### config.mk
export PLATFORM = asap7
export DESIGN_NAME = step_dir_position_monitor_flat
export DESIGN_NICKNAME = d
export VERILOG_FILES = /design/src/rtl/step_dir_position_monitor_if.sv /design/src/rtl/step_dir_position_monitor.sv /design/src/flat_wrapper.sv
export SDC_FILE = /design/constraint.sdc
export NUM_CORES = 1
export LEC_CHECK = 0
export BUFFER_PORTS_ARGS = -buffer_cell BUFx2_ASAP7_75t_R
export CORE_MARGIN = 1.5
export CORE_UTILIZATION = 50
export CORNER = TC
export DETAILED_ROUTE_END_ITERATION = 12
export MAX_ROUTING_LAYER = M5
export PLACE_DENSITY = 0.81
export SYNTH_ARGS = -nofsm -noshare
export SYNTH_HDL_FRONTEND = slang
export SYNTH_SLANG_ARGS = --single-unit
### constraint.sdc
# times in ps, capacitances in fF
create_clock -name PCLK -period 630 [get_ports PCLK]
set_input_delay 126 -clock PCLK [delete_from_list [all_inputs] [get_ports PCLK]]
set_output_delay 126 -clock PCLK [all_outputs]
set_load 0.5 [all_outputs]
### src/rtl/step_dir_position_monitor_if.sv
// APB3 bus bundle for the step/dir position monitor.
interface step_dir_position_monitor_if;
  logic        PSEL;
  logic        PENABLE;
  logic        PWRITE;
  logic [31:0] PADDR;
  logic [31:0] PWDATA;
  logic [31:0] PRDATA;
  logic        PREADY;
  logic        PSLVERR;

  modport master (
    output PSEL, PENABLE, PWRITE, PADDR, PWDATA,
    input  PRDATA, PREADY, PSLVERR
  );

  modport slave (
    input  PSEL, PENABLE, PWRITE, PADDR, PWDATA,
    output PRDATA, PREADY, PSLVERR
  );
endinterface

### src/rtl/step_dir_position_monitor.sv
// Two-axis step/dir receiver: synchronizes step/dir lines, counts step rising edges into signed
// 32-bit positions, flags soft travel limits. Optional step/dir glitch filter: STEP_GLITCH_FILTER_EN.
module step_dir_position_monitor #(
  parameter int SYNC_STAGES = 2
`ifdef STEP_GLITCH_FILTER_EN
  , parameter int FILTER_CYCLES = 4
`endif
) (
  input  logic                               PCLK,
  input  logic                               PRESERN,
  step_dir_position_monitor_if.slave         apb,
  input  logic                               step1_in,
  input  logic                               dir1_in,
  input  logic                               step2_in,
  input  logic                               dir2_in,
  output logic                               limit_irq
);

  localparam int NS = (SYNC_STAGES < 2) ? 2 : SYNC_STAGES;

  // Line order matches STAT[7:4]: step1, dir1, step2, dir2.
  logic [3:0] raw_in;
  logic [3:0] synced;
  logic [3:0] line_s;

  assign raw_in = {dir2_in, step2_in, dir1_in, step1_in};

  logic        wr_en;
  logic [2:0]  idx;
  logic [31:0] limit_q, limit_d;
  logic [3:0]  ctrl_q, ctrl_d;
  logic        irq_q, irq_d;
  logic [1:0][31:0] pos_val;
  logic [1:0]  lim_flag;
  logic [31:0] rdata;
  logic        unused_addr;

  assign wr_en       = apb.PSEL & apb.PENABLE & apb.PWRITE;
  assign idx         = apb.PADDR[4:2];
  assign unused_addr = ^{apb.PADDR[31:5], apb.PADDR[1:0]};

  genvar gi;
  generate
    for (gi = 0; gi < 4; gi++) begin : g_line
      logic [NS-1:0] sync_q, sync_d;

      always_comb sync_d = {sync_q[NS-2:0], raw_in[gi]};

      always_ff @(posedge PCLK) begin
        if (PRESERN) sync_q <= '0;
        else         sync_q <= sync_d;
      end

      assign synced[gi] = sync_q[NS-1];

`ifdef STEP_GLITCH_FILTER_EN
      localparam int FN = (FILTER_CYCLES < 1) ? 1 : FILTER_CYCLES;
      localparam int CW = $clog2(FN + 1);
      logic          filt_q, filt_d;
      logic [CW-1:0] fcnt_q, fcnt_d;

      // The counter tracks how long the synced line has disagreed with the accepted level.
      always_comb begin
        filt_d = filt_q;
        fcnt_d = '0;
        if (synced[gi] != filt_q) begin
          if (fcnt_q == CW'(FN - 1)) filt_d = synced[gi];
          else                       fcnt_d = fcnt_q + 1'b1;
        end
      end

      always_ff @(posedge PCLK) begin
        if (PRESERN) begin
          filt_q <= 1'b0;
          fcnt_q <= '0;
        end else begin
          filt_q <= filt_d;
          fcnt_q <= fcnt_d;
        end
      end

      assign line_s[gi] = filt_q;
`else
      assign line_s[gi] = synced[gi];
`endif
    end

    for (gi = 0; gi < 2; gi++) begin : g_axis
      logic        step_s, dir_s, rise;
      logic        step_prev_q, step_prev_d;
      logic [31:0] pos_q, pos_d;
      logic [31:0] mag;
      logic        lim_q, lim_d;

      assign step_s = line_s[2*gi];
      assign dir_s  = line_s[2*gi+1];

      always_comb begin
        step_prev_d = step_s;
        rise        = step_s & ~step_prev_q;
        // A register write in the same cycle as a step edge takes priority and drops the step.
        pos_d = pos_q;
        if (wr_en && idx == 3'(gi))
          pos_d = apb.PWDATA;
        else if (rise && ctrl_q[gi])
          pos_d = dir_s ? pos_q + 32'd1 : pos_q - 32'd1;

        mag   = pos_q[31] ? (~pos_q + 32'd1) : pos_q;
        lim_d = lim_q;
        if (wr_en && idx == 3'd4 && apb.PWDATA[gi]) lim_d = 1'b0;
        if (limit_q != 32'd0 && mag >= limit_q)     lim_d = 1'b1;
      end

      always_ff @(posedge PCLK) begin
        if (PRESERN) begin
          step_prev_q <= 1'b0;
          pos_q       <= '0;
          lim_q       <= 1'b0;
        end else begin
          step_prev_q <= step_prev_d;
          pos_q       <= pos_d;
          lim_q       <= lim_d;
        end
      end

      assign pos_val[gi]  = pos_q;
      assign lim_flag[gi] = lim_q;
    end
  endgenerate

  always_comb begin
    limit_d = limit_q;
    ctrl_d  = ctrl_q;
    if (wr_en && idx == 3'd2) limit_d = apb.PWDATA;
    if (wr_en && idx == 3'd3) ctrl_d  = apb.PWDATA[3:0];
    irq_d = |(lim_flag & ctrl_q[3:2]);
  end

  always_ff @(posedge PCLK) begin
    if (PRESERN) begin
      limit_q <= '0;
      ctrl_q  <= '0;
      irq_q   <= 1'b0;
    end else begin
      limit_q <= limit_d;
      ctrl_q  <= ctrl_d;
      irq_q   <= irq_d;
    end
  end

  always_comb begin
    rdata = '0;
    if (apb.PSEL && !apb.PWRITE) begin
      case (idx)
        3'd0:    rdata = pos_val[0];
        3'd1:    rdata = pos_val[1];
        3'd2:    rdata = limit_q;
        3'd3:    rdata = {28'd0, ctrl_q};
        3'd4:    rdata = {24'd0, line_s, 2'b00, lim_flag};
        default: rdata = '0;
      endcase
    end
  end

  assign apb.PRDATA  = rdata;
  assign apb.PREADY  = 1'b1;
  assign apb.PSLVERR = 1'b0;
  assign limit_irq   = irq_q;

endmodule

### src/flat_wrapper.sv
// flat-port wrapper written by rule: the top's interface ports become plain ports
module step_dir_position_monitor_flat 
#(
  parameter int SYNC_STAGES = 2

)
  (PCLK, PRESERN, step1_in, dir1_in, step2_in, dir2_in, limit_irq, apb_PSEL, apb_PENABLE, apb_PWRITE, apb_PADDR, apb_PWDATA, apb_PRDATA, apb_PREADY, apb_PSLVERR);
  step_dir_position_monitor_if apb_i ();
  input  logic PCLK;
  input  logic PRESERN;
  input  logic step1_in;
  input  logic dir1_in;
  input  logic step2_in;
  input  logic dir2_in;
  output logic limit_irq;
  input wire logic [$bits(apb_i.PSEL)-1:0] apb_PSEL;
  input wire logic [$bits(apb_i.PENABLE)-1:0] apb_PENABLE;
  input wire logic [$bits(apb_i.PWRITE)-1:0] apb_PWRITE;
  input wire logic [$bits(apb_i.PADDR)-1:0] apb_PADDR;
  input wire logic [$bits(apb_i.PWDATA)-1:0] apb_PWDATA;
  output wire logic [$bits(apb_i.PRDATA)-1:0] apb_PRDATA;
  output wire logic [$bits(apb_i.PREADY)-1:0] apb_PREADY;
  output wire logic [$bits(apb_i.PSLVERR)-1:0] apb_PSLVERR;
  assign apb_i.PSEL = apb_PSEL;
  assign apb_i.PENABLE = apb_PENABLE;
  assign apb_i.PWRITE = apb_PWRITE;
  assign apb_i.PADDR = apb_PADDR;
  assign apb_i.PWDATA = apb_PWDATA;
  assign apb_PRDATA = apb_i.PRDATA;
  assign apb_PREADY = apb_i.PREADY;
  assign apb_PSLVERR = apb_i.PSLVERR;
  step_dir_position_monitor #(.SYNC_STAGES(SYNC_STAGES)) u_core (.PCLK(PCLK), .PRESERN(PRESERN), .apb(apb_i), .step1_in(step1_in), .dir1_in(dir1_in), .step2_in(step2_in), .dir2_in(dir2_in), .limit_irq(limit_irq));
endmodule
* Word level (Yosys, flattened, before mapping)
Index checks and enable logic that the tools add are counted.
** Storage, ports and cells
- Latch bits :: 0
- RAM bits :: 0
- Memories kept :: 0
- Bits in read-only memories :: 0
- Flip-flop bits (word level) :: 113
- Word-level logic and storage cells :: 68
- Output and inout bits :: 35
** Operators by class
- Multipliers :: 0
- $lt $le $gt $ge :: 2
- Multiplexer cells :: 14
- Shift-type cells :: 0
- Div/mod/pow operators :: 0
- Add/sub/neg operators :: 6
- Bitwise gates (word level) :: 9
- Eq/ne operators :: 4
- Reduce and logical (&&, ||, !) cells :: 20
** Operators with widths (count)
- 2-to-1 mux 32 bit :: 9
- one-hot mux 32 bit (5 select lines) :: 1
- adder 32 x 1 -> 32 bit, second input constant :: 4
- greater-or-equal comparator 32 bit :: 2
- inverter 32 bit :: 2
- subtractor 32 x 1 -> 32 bit, second input constant :: 2
- nonzero test 32 bit :: 1
- logical AND 1 bit :: 12
- nonzero test 2 bit :: 4
- == test 3 x 2 -> 1 bit, second input constant :: 2
- bitwise AND 1 bit :: 4
- 2-to-1 mux 1 bit :: 4
- == test 3 x 1 -> 1 bit, second input constant :: 1
- == test 3 bit, second input constant :: 1
- logical NOT 3 bit :: 1
- bitwise AND 2 bit :: 1
- inverter 1 bit :: 2
- OR reduction 2 bit :: 1
- logical NOT 1 bit :: 1

* Logic depth before layout (Yosys ltp)
- Word-level depth :: 6
- Mapped depth :: 16

* Worst setup path after synthesis
OpenSTA, ideal clock, no wires.
- Path kind :: reg-to-reg
- Start :: register u_core.g_line[3].sync_q[1]
- End :: register u_core.g_axis[1].pos_q[22]
- Path buffers :: 4
- Period minus slack after synthesis :: 596.3 ps
- Setup slack :: 33.7 ps
- Data arrival time :: 574.7 ps
- Cell stages (with the launch flop) :: 17
- Required time :: 608.3 ps
- Setup time :: 21.7 ps
- Path through :: DFFHQNx1 BUFx2 INVx1 BUFx2 BUFx2 BUFx2 FAx1 INVx1 OR5x1 OR5x1 AO22x1 OA22x2 OR4x1 AO21x1 AND3x1 OR4x1 AOI21x1
** Between the ends
- Longest elaborated chain between the ends :: 3
** RTL lines
- start, declared :: RTL line step_dir_position_monitor.sv:45 : logic [NS-1:0] sync_q, sync_d;
- start signal, assigned :: RTL line step_dir_position_monitor.sv:51 : else sync_q <= sync_d;
- 2-to-1 mux 32 bit :: RTL line step_dir_position_monitor.sv:106 : pos_d = dir_s ? pos_q + 32'd1 : pos_q - 32'd1;
- 2-to-1 mux 32 bit :: RTL line step_dir_position_monitor.sv:105 : else if (rise && ctrl_q[gi])
- 2-to-1 mux 32 bit :: RTL line step_dir_position_monitor.sv:103 : if (wr_en && idx == 3'(gi))
- end signal, assigned :: RTL line step_dir_position_monitor.sv:121 : pos_q <= pos_d;
- end, declared :: RTL line step_dir_position_monitor.sv:91 : logic [31:0] pos_q, pos_d;
Every way passes these cells. The select of a mux whose other input is x is not followed.
A chain may end at the register's enable or synchronous reset.

* Worst setup path after layout
- Start :: input apb_PADDR[2]
- End :: output apb_PRDATA[7]
** Between the ends
- Longest elaborated chain between the ends :: 3
- Elaborated cells on any way between the ends :: 7
** RTL lines
- start, declared :: RTL line flat_wrapper.sv:19 : input wire logic [$bits(apb_i.PADDR)-1:0] apb_PADDR;
- == test 3 bit, or another cell as far along :: RTL line step_dir_position_monitor.sv:154 : case (idx)
- one-hot mux 32 bit (5 select lines) * :: RTL line step_dir_position_monitor.sv:154
- 2-to-1 mux 32 bit * :: RTL line step_dir_position_monitor.sv:153 : if (apb.PSEL && !apb.PWRITE) begin
- end, declared :: RTL line flat_wrapper.sv:21 : output wire logic [$bits(apb_i.PRDATA)-1:0] apb_PRDATA;
Mark *: on every way between the ends. The rest lies on a longest branch, timed or not.

==> impl_summary.md <==
GRT
The via count of the first global-routing pass is 13.5k. Global routing finished with a remaining overflow of 0. The first global-routing pass estimated 7200 um of wire. Global routing consumed, over all layers together, 14.3% of the routing resources. The largest net degree at the start of global routing is 78.

Final layout
Cells fill 51.5% of the core in the end. The filler-free cell count of the finished design is 1740. In the layout the commonest cells are AO21x1_ASAP7_75t_R (130), AND2x2_ASAP7_75t_R (123), DFFHQNx1_ASAP7_75t_R (111), OA211x2_ASAP7_75t_R (102), XNOR2x2_ASAP7_75t_R (102). The post-route netlist has 42.7% of its cells at a drive strength greater than 1. The most common cell after layout, fill and taps aside is AO21x1_ASAP7_75t_R. The antenna diode count is 0. From synthesis to final layout, the design area changed by 2.31%.

The final layout net count is 1658.

Route
The detail route stage leaves a number of antenna-violating nets equal to 0. After detailed routing, the number of vias per cell comes to 9.11. The detailed-routing iteration count for the pre-antenna-repair pass is 7.

Wires add up to 4770 um. For this run, design rule violations remaining after detail routing come to 0. In this run, the number of DRC markers left after iteration 0 of detailed routing was 457. Across all layers, the routed design uses 15.9k vias.

The wire length per cell after detailed routing is 2.74 um.

Timing
The slew of the pin with the lowest slew margin is 218 ps. The sum of negative setup slack is 0 ps. The setup violation total in the final timing report is 0. Setup repair after global routing left no endpoint under its margin. The number of failing hold endpoints at the final stage is 0. In the finished design, the share of the clock period the worst path needs comes to 84.1%. The smallest clock period supported by the final layout is computed as 530 ps. The count of pins over their slew limit was 0. The setup slack after layout is 99.9 ps. Measured against its own limit, the worst slew margin works out to 31.9%.

The worst clock skew on the final layout is 5.60 ps. Derived from the worst setup path, the maximum achievable clock frequency is 1890 MHz.

Clock network
The H-tree level count is 4. Counting the buffers created by CTS gives 17. The CTS tree is done.

The post-cts repair resize count is 0. The buffer type at the clock tree root is BUFx4_ASAP7_75t_R. The sink count of the clock tree is 113. The total of hold buffers inserted after clock tree synthesis is 0.

After clock tree synthesis, the clock-pin slew on the worst setup and hold paths is 15 ps. The number of setup buffers added after CTS is 0. The maximum buffer depth of the clock tree is 2. The clock latency reported for the late side of the worst-skew pair is 87 ps.

Synth
The main flop type after synthesis is DFFHQNx1_ASAP7_75t_R. Summed over its instances, the top area cell type makes up 17.2% of the synthesized netlist area. Summing the areas of all fa, ha and maj instances in the mapped netlist gives 0.899% of the synthesized area. Sequential cells were found to cover 17.2% of the synthesized design area.

Synthesis produced a netlist with a net count of 1715. The synthesized netlist devotes 27.6% of its cell area to compound gates. Synthesis produced a netlist whose cell count is 1640. The number of unique standard cell types used by synthesis is 51. For this run, the number of Yosys warnings is 1.

In the post-synthesis netlist, the biggest area contributors are DFFHQNx1_ASAP7_75t_R (17%), XNOR2x2_ASAP7_75t_R (8.5%), OA211x2_ASAP7_75t_R (6.2%). Summing every instance area after synthesis gives 191 um2. In the synthesized netlist the async set-or-reset flop fraction comes to 0%. The XOR/XNOR share of the synthesized area is 12.9%. The dominant combinational cell family by area after synthesis is simple AND/OR/NAND/NOR gates.

Of all cell types, the one taking the most synthesized area is DFFHQNx1_ASAP7_75t_R. The average instance area after synthesis is 0.117 um2. Summing the areas of all and, or, nand and nor instances in the mapped netlist gives 32.4% of the synthesized area. The number of storage elements in the synthesis netlist is 113.

Place
The count of buffers added on input and output ports is 76. Routability-driven placement finished with a final weighted congestion of 0.681. Before CTS, the worst setup slack after placement is 97.7 ps. The number of cells in the design after placement is 1708. Once detailed placement completed, the half-perimeter wirelength came to 3440 um.

Power and ir drop
In this run, the combinational gates consume 23.9% of the power. The internal cell power is 0.478 mW. The relative contribution of the clock network to total power is 41.8%. The maximum VDD drop is 1.58 mV. Of the total power, the share spent switching nets is 28.5%.

The sequential power share is 34.4%. Overall power consumption after layout is estimated at 0.669 mW. The switching power summed over all nets is 0.190 mW. For this design the ratio of total power to cell area is 3420 nW/um2. The static leakage power is 218 nW.

Die
Row generation in the floorplan step produced 72 rows. The region available for standard cell placement spans 380 um2. The overall die width is 22.6 um. The die covers 509 um2. The vertical extent of the die is 22.6 um. During I/O placement, the number of pins put on the boundary was 108. Once the floorplan was initialized, standard cells occupied 50.4% of the core.

Setup path
The arrival time at the worst endpoint is 404 ps. The worst setup path is captured at an output port. The worst setup path is of the primary input to output port kind. In this run the worst path has a maximum fanout of 26. STA puts the critical path data required time at 504 ps. The sort of element at the start of the critical path is a primary input.

Flow run
The number of max-cap violations is 0.

Run status
The flow ran to the end, and the final reports show no timing, DRC or antenna violations.

Worst hold path
The min-delay analysis places its worst path in the category flip-flop to flip-flop.
-- metal layers --
metal / track usage [%] / wire length [um] / vias to the layer above
M1: - / - / 5814
M2: 25.1 / 1670 / 8566
M3: 22.6 / 2360 / 1387
M4: 3.65 / 658 / 88
M5: 1.79 / 85 / 0
M6: - / 0 / 0
M7: - / 0 / -
-- final cells by class --
type | instances | area [um2]
timing repair buffer | 106 | 8.28
fill | 1850 | 184
sequential | 113 | 33.0
inverter | 74 | 3.25
multi-input combinational | 1269 | 141
tap | 144 | 4.20
clock inverter | 4 | 0.321
tie | 2 | 0.0875
clock buffer | 28 | 5.45
-- cells in the mapped netlist (4+ instances only) --
| cell type | count |
|---|---|
| XNOR2x2_ASAP7_75t_R | 102 |
| AND3x1_ASAP7_75t_R | 78 |
| OR2x2_ASAP7_75t_R | 45 |
| OR5x1_ASAP7_75t_R | 24 |
| AND4x1_ASAP7_75t_R | 64 |
| OAI22x1_ASAP7_75t_R | 21 |
| BUFx3_ASAP7_75t_R | 19 |
| AND5x1_ASAP7_75t_R | 28 |
| AO32x1_ASAP7_75t_R | 9 |
| AOI21x1_ASAP7_75t_R | 19 |
| OAI21x1_ASAP7_75t_R | 14 |
| OR4x1_ASAP7_75t_R | 43 |
| NOR2x1_ASAP7_75t_R | 65 |
| AO21x1_ASAP7_75t_R | 130 |
| AOI211x1_ASAP7_75t_R | 7 |
| AOI22x1_ASAP7_75t_R | 10 |
| OA22x2_ASAP7_75t_R | 9 |
| OA21x2_ASAP7_75t_R | 62 |
| MAJx2_ASAP7_75t_R | 10 |
| AND2x2_ASAP7_75t_R | 123 |
| AO22x1_ASAP7_75t_R | 14 |
| INVx1_ASAP7_75t_R | 74 |
| OA31x2_ASAP7_75t_R | 7 |
| AO211x2_ASAP7_75t_R | 4 |
| DFFHQNx1_ASAP7_75t_R | 113 |
| NAND3x1_ASAP7_75t_R | 6 |
| NOR3x1_ASAP7_75t_R | 8 |
| AO31x2_ASAP7_75t_R | 9 |
| OA211x2_ASAP7_75t_R | 102 |
| OR3x1_ASAP7_75t_R | 67 |
| AO221x1_ASAP7_75t_R | 13 |
| BUFx2_ASAP7_75t_R | 157 |
| NAND2x1_ASAP7_75t_R | 100 |
| XOR2x2_ASAP7_75t_R | 49 |
| OA222x2_ASAP7_75t_R | 6 |
-- worst paths after layout --
kind | from | endpoint | slack (ps) | cells past startpoint
worst max-delay path | apb_PADDR[2] | apb_PRDATA[7] | 100 | 7
worst min-delay path | u_core.g_line[1].sync_q[0]$_SDFF_PP0_ | u_core.g_line[1].sync_q[1]$_SDFF_PP0_ | 48 | 1
worst max register to register | u_core.g_axis[1].pos_q[1]$_SDFFE_PP0P_ | u_core.g_axis[1].pos_q[26]$_SDFFE_PP0P_ | 100 | 11
worst min register to register | u_core.g_line[1].sync_q[0]$_SDFF_PP0_ | u_core.g_line[1].sync_q[1]$_SDFF_PP0_ | 48 | 1
-- metrics by stage --
stage | hold slack (ps) | cell area [um2]
2_1_floorplan | 48.9 | 191
3_3_place_gp | 43.6 | 190
3_5_place_dp | 44.1 | 190
4_1_cts | 48.6 | 196
5_1_grt | 48.8 | 196
6_report | 48.2 | 196
-- logic make-up after synthesis --
family                   after synthesis
buffers and inverters                256
other                                  2
AND/OR/NAND/NOR                      656
adder cells (fa/ha/maj)               12
AO/OA/AOI/OAI                        447
XOR/XNOR                             154
flip-flops                           113
-- power by group through the flow --
stage                     combinational, mW  clock [mW]  sequential [mW]
after floorplan                       0.143           0            0.230
after detailed placement              0.157           0            0.236
after global routing                  0.166       0.286            0.230
after CTS                             0.158       0.279            0.230
final                                 0.160       0.280            0.230
after global placement                0.155           0            0.236
-- flip-flops by register name, summed over array words and instances, names as in the netlist --
| name | flops |
|---|---|
| u_core.limit_irq | 1 |
| u_core.g_line.sync_q | 8 |
| u_core.g_axis.step_prev_q | 2 |
| u_core.limit_q | 32 |
| u_core.ctrl_q | 4 |
| u_core.g_axis.pos_q | 64 |
| u_core.g_axis.lim_q | 2 |
-- worst max-delay path, cell delays in order --
cell and delay, ps:
BUFx2_ASAP7_75t_R 51, NAND2x1_ASAP7_75t_R 52, BUFx3_ASAP7_75t_R 65, OR3x1_ASAP7_75t_R 37, OAI21x1_ASAP7_75t_R 13, OA211x2_ASAP7_75t_R 34
BUFx2_ASAP7_75t_R 20
(Power assumes the default switching activity.)
